### src/rtl/clz_denormalizer.sv
// Restores a left-normalized operand by right-shifting it by its leading-zero count.
// The shift is a 5-stage logarithmic shifter, one stage per clock, with valid/ready handshakes on both sides.
module clz_denormalizer #(
    parameter bit SIGN_FILL = 1'b0
) (
    input  logic        clk,
    input  logic        rst_n,
    input  logic        in_valid,
    output logic        in_ready,
    input  logic [31:0] in_data,
    input  logic [31:0] in_count,
    output logic        out_valid,
    input  logic        out_ready,
    output logic [31:0] out_data,
    output logic        out_err
);

    localparam int unsigned DW = 32;
    localparam int unsigned AW = 5;
    localparam int unsigned SW = 3;

    typedef enum logic [1:0] {
        IDLE  = 2'd0,
        SHIFT = 2'd1,
        DONE  = 2'd2
    } state_t;

    state_t        state_q, state_d;
    logic [SW-1:0] step_q, step_d;
    logic [AW-1:0] amt_q, amt_d;
    logic          fill_q, fill_d;
    logic [DW-1:0] data_q, data_d;
    logic          err_q, err_d;
    logic          in_ready_q;
    logic          out_valid_q;
    logic          cnt_err;
    logic          cnt_full;
    logic          fill_in;

    assign cnt_err  = (|in_count[31:6]) || (in_count[5:0] > 6'd32);
    assign cnt_full = (in_count == 32'd32);
    assign fill_in  = SIGN_FILL ? in_data[31] : 1'b0;

    // Next-state, accept capture and one shifter stage per SHIFT cycle.
    always_comb begin
        state_d = state_q;
        step_d  = step_q;
        amt_d   = amt_q;
        fill_d  = fill_q;
        data_d  = data_q;
        err_d   = err_q;
        unique case (state_q)
            IDLE: begin
                if (in_valid) begin
                    fill_d  = fill_in;
                    step_d  = '0;
                    state_d = SHIFT;
                    if (cnt_err) begin
                        data_d = '0;
                        amt_d  = '0;
                        err_d  = 1'b1;
                    end else if (cnt_full) begin
                        data_d = {DW{fill_in}};
                        amt_d  = '0;
                        err_d  = 1'b0;
                    end else begin
                        data_d = in_data;
                        amt_d  = in_count[AW-1:0];
                        err_d  = 1'b0;
                    end
                end
            end
            SHIFT: begin
                unique case (step_q)
                    3'd0: if (amt_q[4]) data_d = {{16{fill_q}}, data_q[31:16]};
                    3'd1: if (amt_q[3]) data_d = {{8{fill_q}},  data_q[31:8]};
                    3'd2: if (amt_q[2]) data_d = {{4{fill_q}},  data_q[31:4]};
                    3'd3: if (amt_q[1]) data_d = {{2{fill_q}},  data_q[31:2]};
                    default: if (amt_q[0]) data_d = {fill_q, data_q[31:1]};
                endcase
                if (step_q == 3'd4) begin
                    state_d = DONE;
                end else begin
                    step_d = step_q + SW'(1);
                end
            end
            DONE: begin
                if (out_ready) state_d = IDLE;
            end
            default: state_d = IDLE;
        endcase
    end

    // Handshake flags are registered from the next state so they carry no input path.
    always_ff @(posedge clk or negedge rst_n) begin
        if (!rst_n) begin
            state_q     <= IDLE;
            step_q      <= '0;
            amt_q       <= '0;
            fill_q      <= 1'b0;
            data_q      <= '0;
            err_q       <= 1'b0;
            in_ready_q  <= 1'b1;
            out_valid_q <= 1'b0;
        end else begin
            state_q     <= state_d;
            step_q      <= step_d;
            amt_q       <= amt_d;
            fill_q      <= fill_d;
            data_q      <= data_d;
            err_q       <= err_d;
            in_ready_q  <= (state_d == IDLE);
            out_valid_q <= (state_d == DONE);
        end
    end

    assign in_ready  = in_ready_q;
    assign out_valid = out_valid_q;
    assign out_data  = data_q;
    assign out_err   = err_q;

endmodule

### config.mk
export PLATFORM = ihp-sg13g2
export DESIGN_NAME = clz_denormalizer
export DESIGN_NICKNAME = d
export VERILOG_FILES = /design/src/rtl/clz_denormalizer.sv
export SDC_FILE = /design/constraint.sdc
export NUM_CORES = 1
export LEC_CHECK = 0
export BUFFER_PORTS_ARGS = -buffer_cell sg13g2_buf_2
export CORE_MARGIN = 22
export CORE_UTILIZATION = 35
export CTS_CLUSTER_SIZE = 8
export DETAILED_ROUTE_END_ITERATION = 7
export REMOVE_ABC_BUFFERS = 1
export SYNTH_ARGS = -nofsm -noshare
export SYNTH_HDL_FRONTEND = slang
export SYNTH_SLANG_ARGS = --single-unit
### constraint.sdc
create_clock -name clk -period 3.2 [get_ports clk]
set_input_delay 0.32 -clock clk [delete_from_list [all_inputs] [get_ports clk]]
set_output_delay 0.32 -clock clk [all_outputs]
set_load 0.03 [all_outputs]
==> metrics.yaml, run 1 <==
ios: 103
grt_overflow_total: 0
worst_slack_ns: 1.43
maxSlewHeadroom_pct: 79.3
clock_skew_ns: 0.0108
drtPass1Iterations: 4
period_minus_slack_ns: 1.77
io_buffers: 102
p_leak_nw: 597
clk_pin_slew_ns: 0.06
viasPerCell: 6.49
syn_area_per_cell_um2: 15.1
drv_fanout: 0
startpoint_type: "flip-flop"
drv_slew: 0
cts_buffers: 9
syn-cell-area_um2: 5660
ant_nets: 0
cpMostUsedCell: "buf_1"
synthCells: 375
die_height_um: 171
synth_common_cells: "a22oi_1 (44), dfrbpq_1 (44), nand2_1 (42), o21ai_1 (42), a21oi_1 (34)"
cts_setup_buffers: 0
crit_chain: "buf_1, nor2b_2, a221oi_1, a21o_2, buf_1, buf_1, buf_1, nand2_1, o21ai_1"
ys_seq_elements: 44
seq_area_frac_synth_pct: 38.1
synth_cell_type_count: 28
hold_class: "in2reg"
core-area_um2: 15800
place_hpwl_um: 12400
required_ns: 3.30
rsz0062_at_grt: "no"
grtUsageTotal_pct: 7.10
start_util_pct: 35.8
nFillCells: 1019
tap_cells: 0
ctsHtreeMaxLevel: 3
cts_hold_buf: 0
status: "completed"
die_width_um: 171
area_delta_synth_final_pct: 17.6
routabilityCongestion: 0.608
wl_um: 15300
grt_pass1_vias: 3470
cts-root-buf: "buf_4"
final_core_utilization_pct: 42.1
drive_above_1_share_pct: 22.7
maxCapViolations: 0
clock.fmax_mhz: 566
period_share_pct: 55.2
worst_pin_slew_ns: 0.518
pre_cts_slack_ns: 1.46
insertion_delay_ns: 0.23
numClockSinks: 44
ir_drop_mv: 4.59
worstPathMaxFanout: 8
crit_arrival_ns: 1.87
antenna_cells: 0
power_w: 0.00256
end_kind: "flip-flop"
ys.flop_type: "dfrbpq_1"
ys_warn_count: 1
finalSetupViolations: 0
crit_slowest_cell: "dfrbpq_1"
clock_path_buffers: 2
crit_type: "reg2reg"
yosysTopAreaCell: "dfrbpq_1"
p_per_area_nw_per_um2: 384
synthTopCellsByArea: "dfrbpq_1 (38%), a22oi_1 (8.4%), mux2_1 (8.0%)"
wl_per_cell_um: 30.5
remaining_drc_errors: 0
synth_top_cell_area_share_pct: 38.1
grt_max_degree: 9
tritoncts: "built"
grt_antenna_before_repair: 0
cts_resized: 0
detail_route.iter0.violations: 175
grt_pass1_wl_um: 23400
hold_viol: 0
max_stage_delay_ns: 0.26
fp.dieArea_um2: 29300
rows: 33
holdWs_ns: 0.261
nNetsFinal: 569
final.setup.tns_ns: 0
via_count: 3262
path summary, 6_finish.rpt:
path	end	slack, ns	cells past startpoint	start
max	out_data[16]	1.43	9	step_q[2]
min	out_data[31]	0.26	3	in_data[31]
max reg2reg	out_data[16]	1.43	9	step_q[2]
min reg2reg	amt_q[2]	0.29	2	amt_q[2]
max in group asynchronous	out_data[15]	2.11	4	rst_n
min in group asynchronous	out_err	0.28	1	rst_n
where the power goes:
part | switching (W) | internal [W]
Combinational | 0.000710 | 0.000488
Clock | 0.000138 | 0.000108
Sequential | 0.000145 | 0.000967
Total | 0.000993 | 0.00156
routing by layer:
metal | track usage, % | up-vias | wire [um]
Metal5 | 0 | - | 0
Metal3 | 12.2 | 73 | 7440
Metal4 | 0 | 0 | 412
Metal1 | - | 1664 | -
Metal2 | 16.6 | 1525 | 7480
sequential cells by signal, indices dropped and copies added, names as in the netlist:
name	cells
out_data	32
amt_q	5
step_q	3
in_ready	1
out_err	1
out_valid	1
state_q	1
critical path: cells and delay by family, from the launching register on:
kind,cells,cell delay [ns]
AO/OA/AOI/OAI,3,0.43
buffers and inverters,4,0.78
flip-flops,1,0.26
AND/OR/NAND/NOR,2,0.16
per-stage QoR:
step                instances  instance area, um^2
global placement          490                 6510
CTS                       503                 6660
global route              503                 6660
floorplan                 344                 5260
finish                    503                 6660
detailed placement        490                 6510
cell usage in the layout (no fill, tap or decap), drive strengths merged:
cell	netlist	layout
buf	31	155
a22oi	44	44
dfrbpq	44	44
nand2	42	42
o21ai	42	42
a21oi	34	34
mux2	25	25
nor2b	25	25
inv	18	22
nor2	14	14
a221oi	11	11
nand3	9	9
nor4	6	6
a21o	6	6
nand2b	5	5
and2	4	4
nor3	4	4
mux4	4	4
and4	3	3
nand4	2	2
nand3b	1	1
or4	1	1
layout make-up:
class	count	area, um^2	area share (%)
Clock buffer	9	131	1.96
Clock inverter	4	21.8	0.327
Inverter	18	98.0	1.47
Multi-Input combinational cell	282	3010	45.2
Sequential cell	44	2160	32.4
Timing Repair Buffer	146	1240	18.7
kinds of logic after synthesis:
family	after synthesis	synth area share, %
buf+inv	49	8.78
simple gates	116	17.6
compound gates	137	24.8
flops	44	38.1
mux	29	10.7
Note: power is estimated with default switching activity, not from simulation.
==> inputs of run 2 (changes only) <==
==> constraint.sdc (replaced) <==
create_clock -name clk -period 1.4 [get_ports clk]
set_input_delay 0.14 -clock clk [delete_from_list [all_inputs] [get_ports clk]]
set_output_delay 0.14 -clock clk [all_outputs]
set_load 0.03 [all_outputs]
==> run 2 against run 1 <==
Clock skew fell by 0.0039 ns. Critical path depth is 1 lower. Routed wire length increased by 2.6%. Utilization rose by 1.2 points. Via count up 2.4%. Hold slack lost 0.18 ns. Die area is the same.
==> metrics.yaml, run 2 (same netlist as run 1, synthesis figures left out) <==
clk_pin_slew_ns: 0.05  # about the same
core-area_um2: 15800  # unchanged
die_height_um: 171  # unchanged
crit_slowest_cell: "dfrbpq_1"
startpoint_type: "flip-flop"
fp.dieArea_um2: 29300  # unchanged
antenna_cells: 0  # unchanged
start_util_pct: 35.8  # unchanged
rows: 33  # unchanged
remaining_drc_errors: 0  # unchanged
die_width_um: 171  # unchanged
ir_drop_mv: 12.1  # +160%
hold_viol: 0  # unchanged
drive_above_1_share_pct: 25.7  # +3.1 points
drtPass1Iterations: 4  # unchanged
final_cell_area_um2: 6860  # +2.9%
finalSetupViolations: 0  # unchanged
cts-root-buf: "buf_4"
ctsHtreeMaxLevel: 3  # unchanged
maxCapViolations: 0  # unchanged
finalNonFillerCells: 521  # +3.6%
detail_route.iter0.violations: 182  # +4.0%
via_count: 3341  # +2.4%
drv_fanout: 0  # unchanged
crit_arrival_ns: 1.39  # -0.48 ns
ant_nets: 0  # unchanged
period_minus_slack_ns: 1.29  # -0.476 ns
regArea_um2: 2160  # unchanged
crit_chain: "buf_2, buf_2, nor2b_1, buf_1, a22oi_1, o21ai_1, a22oi_1, o21ai_1"
grt_pass1_vias: 3358  # -3.2%
status: "completed"
routabilityCongestion: 0.609  # +0.31%
numClockSinks: 44  # unchanged
final_common_cell: "buf_2"
cts_buffers: 9  # unchanged
wl_per_cell_um: 30.2  # -0.97%
p_per_area_nw_per_um2: 870  # +130%
hold_class: "in2reg"
place_hpwl_um: 12700  # +2.9%
clock_skew_ns: 0.00690  # -0.00390 ns
maxSlewHeadroom_pct: 90.5  # +11 points
tritoncts: "built"
insertion_delay_ns: 0.23  # about the same
ios: 103  # unchanged
worstPathMaxFanout: 8  # unchanged
p_leak_nw: 585  # -2.0%
drv_slew: 0  # unchanged
worst_pin_slew_ns: 0.237  # -0.281 ns
period_share_pct: 92.3  # +37 points
dpl_cell_area_um2: 6670  # +2.4%
tap_cells: 0  # unchanged
multi_input_area_um2: 3010  # +0.12%
grt_pass1_wl_um: 23800  # +1.5%
clock_path_buffers: 2  # unchanged
viasPerCell: 6.41  # -1.1%
nFillCells: 1025  # +0.59%
nNetsFinal: 587  # +3.2%
max_stage_delay_ns: 0.24  # -0.02 ns
grt_max_degree: 9  # unchanged
required_ns: 1.50  # -1.80 ns
wl_um: 15700  # +2.6%
final_cell_mix: "buf_2 (116), a22oi_1 (44), dfrbpq_1 (44)"
io_buffers: 102  # unchanged
holdWs_ns: 0.0844  # -0.177 ns
grtUsageTotal_pct: 7.24  # +0.15 points
placed_cells: 506  # +3.3%
clock.fmax_mhz: 774  # +37%
grt_overflow_total: 0  # unchanged
grt_antenna_before_repair: 0  # unchanged
power_w: 0.00597  # +130%
area_delta_synth_final_pct: 21.1
end_kind: "flip-flop"
crit_type: "reg2reg"
largest_reg_flops: 32  # unchanged
[run 2: cell types whose count changed in the layout (fill, tap and decap cells not counted), sizes merged]
cell and change:
buf +18
[run 2: report_power, final]
part,total [W],internal (W),switching (W)
combinational,0.00290,0.00124,0.00166
sequential,0.00253,0.00221,0.000321
clock,0.000529,0.000245,0.000283
total,0.00597,0.00370,0.00226
[run 2: final timing paths]
check	slack, ns	cells after the start	from	end
worst max-delay path	0.11	8	step_q[1]	out_data[21]
worst min-delay path	0.08	3	in_count[2]	amt_q[2]
worst max register to register	0.11	8	step_q[1]	out_data[21]
worst min register to register	0.30	2	amt_q[1]	amt_q[1]
max in group asynchronous	0.85	3	rst_n	amt_q[3]
min in group asynchronous	0.17	1	rst_n	out_data[21]
[run 2: routing by layer]
layer / track usage (%) / wire [um] / vias to the layer above / part of all wire (%)
Metal4: 0 / 535 / 0 / 3.4
Metal2: 17.5 / 7750 / 1558 / 49
Metal1: - / - / 1706 / -
Metal3: 12.1 / 7450 / 77 / 47
Metal5: 0 / 0 / - / 0
[run 2: area by class of cell]
class	count	area share [%]
Multi-Input combinational cell	282	44.0
Sequential cell	44	31.4
Timing Repair Buffer	164	21.0
Clock buffer	9	1.91
Inverter	18	1.43
Clock inverter	4	0.318
[run 2: worst max-delay path, delay by kind of cell (launching register included)]
family                 cells  cell delay (ns)
AOI/OAI and AO/OA          4             0.35
buffers and inverters      3             0.43
DFF                        1             0.24
and+or+nand+nor            1             0.16
[run 2: what timing repair did]
item | in CTS | in global routing
endpoints found under the setup margin | 0 | 23
hold buffers | 0 | 0
resized for setup | 0 | 8
setup buffers | 0 | 2
[run 2: stage by stage]
step / worst slack [ns] / setup TNS [ns] / utilization, %
2_1_floorplan: -0.436 / -12.63 / -
3_3_place_gp: 0.0351 / 0 / 42.2
3_5_place_dp: -0.0127 / -0.0127 / 42.2
4_1_cts: 0.0332 / 0 / 43.1
5_1_grt: -0.0172 / -0.0172 / 43.4
6_report: 0.108 / 0 / 43.4
==> inputs of run 3 (changes only) <==
--- a/config.mk
+++ b/config.mk
@@ -10,6 +10,7 @@
 export CORE_UTILIZATION = 35
 export CTS_CLUSTER_SIZE = 8
 export DETAILED_ROUTE_END_ITERATION = 7
+export HOLD_SLACK_MARGIN = 0.05
 export REMOVE_ABC_BUFFERS = 1
 export SYNTH_ARGS = -nofsm -noshare
 export SYNTH_HDL_FRONTEND = slang
==> constraint.sdc (replaced) <==
create_clock -name clk -period 1.41 [get_ports clk]
set_input_delay 0.141 -clock clk [delete_from_list [all_inputs] [get_ports clk]]
set_output_delay 0.141 -clock clk [all_outputs]
set_load 0.03 [all_outputs]
==> run 3 against run 2 <==
Final area down 0.24%. Die area is the same. Sequential share of layout area rose by 0.075 points. Count of clock-buffer cells in the layout stayed put. Clock power hardly changed. Setup slack got worse by 0.013 ns. Hold slack lost 0.013 ns. Cell count fell by 0.19%. Largest cell class unchanged. Register-to-register slack is essentially flat. Power fell by 0.82%.
==> metrics.yaml, run 3 (same netlist as run 1, synthesis figures left out) <==
status: "completed"
viasPerCell: 6.45  # +0.52%
crit_arrival_ns: 1.42  # +0.03 ns
cpMostUsedCell: "buf_1"
combPwrFrac_pct: 48.5  # -0.2 points
drv_fanout: 0  # unchanged
rows: 33  # unchanged
place_hpwl_um: 12800  # +0.49%
core-area_um2: 15800  # unchanged
grt_max_degree: 9  # unchanged
cts-root-buf: "buf_4"
area_delta_synth_final_pct: 20.8
top_layer: "Metal5"
crit_slowest_cell: "dfrbpq_1"
worstPathMaxFanout: 8  # unchanged
clock_skew_ns: 0.00465  # -0.00225 ns
start_util_pct: 35.8  # unchanged
required_ns: 1.52  # +0.02 ns
wl_metal3_um: 7430  # -0.26%
min_to: "out_data[31]"
final_common_cell: "buf_2"
grtUsageTotal_pct: 7.23  # -0.014 points
insertion_delay_ns: 0.23  # about the same
crit_chain: "buf_1, buf_1, buf_1, nor2b_1, a22oi_1, o21ai_1, a22oi_1, o21ai_1"
routabilityCongestion: 0.610  # +0.15%
hold_class: "in2reg"
hold_viol: 0  # unchanged
drtPass1Iterations: 4  # unchanged
ios: 103  # unchanged
final_cell_area_um2: 6840  # -0.24%
grt_pass1_vias: 3435  # +2.3%
power.share.clock_pct: 9.0  # about the same
sequentialPowerShare_pct: 42.5  # about the same
tap_cells: 0  # unchanged
wl_per_cell_um: 30.4  # +0.63%
drive_above_1_share_pct: 24.0  # -1.7 points
p_leak_nw: 592  # +1.1%
period_share_pct: 93.3  # +1.0 points
cts_resized: 0  # unchanged
nFillCells: 1002  # -2.2%
min_from: "in_data[31]"
fp.dieArea_um2: 29300  # unchanged
critPathBufInv: 3  # unchanged
wl_um: 15800  # +0.44%
grt_antenna_before_repair: 0  # unchanged
finalNonFillerCells: 520  # -0.19%
p_per_area_nw_per_um2: 865  # -0.58%
end_kind: "flip-flop"
antenna_cells: 0  # unchanged
largest_reg_flops: 32  # unchanged
p_sw_w: 0.00227  # +0.36%
die_height_um: 171  # unchanged
finalSetupViolations: 0  # unchanged
die_width_um: 171  # unchanged
ctsHtreeMaxLevel: 3  # unchanged
final_cell_mix: "buf_2 (108), buf_1 (50), a22oi_1 (44), dfrbpq_1 (44)"
ir_drop_mv: 11.1  # -8.6%
clock_path_buffers: 2  # unchanged
pre_cts_slack_ns: 0.0846  # +0.0973 ns
nNetsFinal: 586  # -0.17%
drv_slew: 0  # unchanged
worst_pin_slew_ns: 0.270  # +0.0326 ns
cts_setup_buffers: 0  # unchanged
timing.rr.end: "out_data[20]"
r2r-start: "step_q[2]"
p_int_w: 0.00364  # -1.5%
clk_pin_slew_ns: 0.05  # about the same
crit_type: "reg2reg"
placed_cells: 507  # +0.20%
ant_nets: 0  # unchanged
io_buffers: 102  # unchanged
numClockSinks: 44  # unchanged
detail_route.iter0.violations: 181  # -0.55%
r2r_cells: 8  # unchanged
holdWs_ns: 0.0719  # -0.0125 ns
cts_hold_buf: 0  # unchanged
max_stage_delay_ns: 0.23  # about the same
startpoint_type: "flip-flop"
cts_buffers: 9  # unchanged
dpl_cell_area_um2: 6690  # +0.33%
wl_metal4_um: 513  # -4.1%
remaining_drc_errors: 0  # unchanged
maxSlewHeadroom_pct: 89.2  # -1.3 points
cp_top_family: "buffers and inverters"
worst_slack_ns: 0.0951  # -0.0133 ns
grt_overflow_total: 0  # unchanged
rsz0062_at_grt: "no"
r2r_slack_ns: 0.1  # about the same
swShare_pct: 38.4  # +0.45 points
clock.fmax_mhz: 761  # -1.8%
period_minus_slack_ns: 1.31  # +0.0233 ns
tritoncts: "built"
wl_metal2_um: 7840  # +1.1%
grt_pass1_wl_um: 23900  # +0.27%
holdPathStages: 3  # unchanged
maxCapViolations: 0  # unchanged
via_count: 3352  # +0.33%
## run 3: changes by cell type in the layout (fill, tap and decap cells not counted)
cell and change:
buf_8 +1, buf_2 -8, nor2b_1 +1, buf_4 -1, buf_1 +7, nor2b_2 -1
## run 3: area by class of cell
type	instances	area, um^2	share of cell area (%)
clock buffer	9	131	1.91
clock inverter	4	21.8	0.318
inverter	18	98.0	1.43
multi-input combinational	282	3010	44.0
sequential	44	2160	31.5
timing repair buffer	163	1420	20.8
## run 3: tightest hold or removal path, delay by kind of cell
| family | cells | cell delay (ns) |
|---|---|---|
| buffers and inverters | 1 | 0.06 |
| AO/OA/AOI/OAI | 1 | 0.04 |
| AND/OR/NAND/NOR | 1 | 0.03 |
## run 3: metal layers
layer   GRT usage, %  vias to the layer above
Metal5             0                        -
Metal4         0.204                        2
Metal3          12.1                       91
Metal2          17.3                     1553
Metal1             -                     1706
## run 3: power groups by stage
stage          combinational (W)  clock, W  sequential, W
3_3_place_gp             0.00280         0        0.00253
4_1_cts                  0.00286  0.000547        0.00252
5_1_grt                  0.00311  0.000588        0.00256
2_1_floorplan            0.00143         0        0.00286
3_5_place_dp             0.00284         0        0.00254
6_report                 0.00287  0.000531        0.00252
## run 3: worst max-delay path by stage
stage               depth (start not counted)      endpoint        start
global route                                8  out_data[20]    step_q[2]
global placement                            8   out_data[8]  in_count[8]
detailed placement                          8   out_data[8]  in_count[8]
floorplan                                   5  out_data[10]    step_q[1]
CTS                                         8  out_data[20]    step_q[2]
finish                                      8  out_data[20]    step_q[2]
## run 3: through the flow
stage | power (W) | util (%) | setup TNS (ns)
2_1_floorplan | 0.00429 | - | -12.31
3_3_place_gp | 0.00534 | 42.3 | 0
3_5_place_dp | 0.00538 | 42.3 | 0
4_1_cts | 0.00592 | 43.3 | 0
5_1_grt | 0.00626 | 43.3 | 0
6_report | 0.00592 | 43.3 | 0
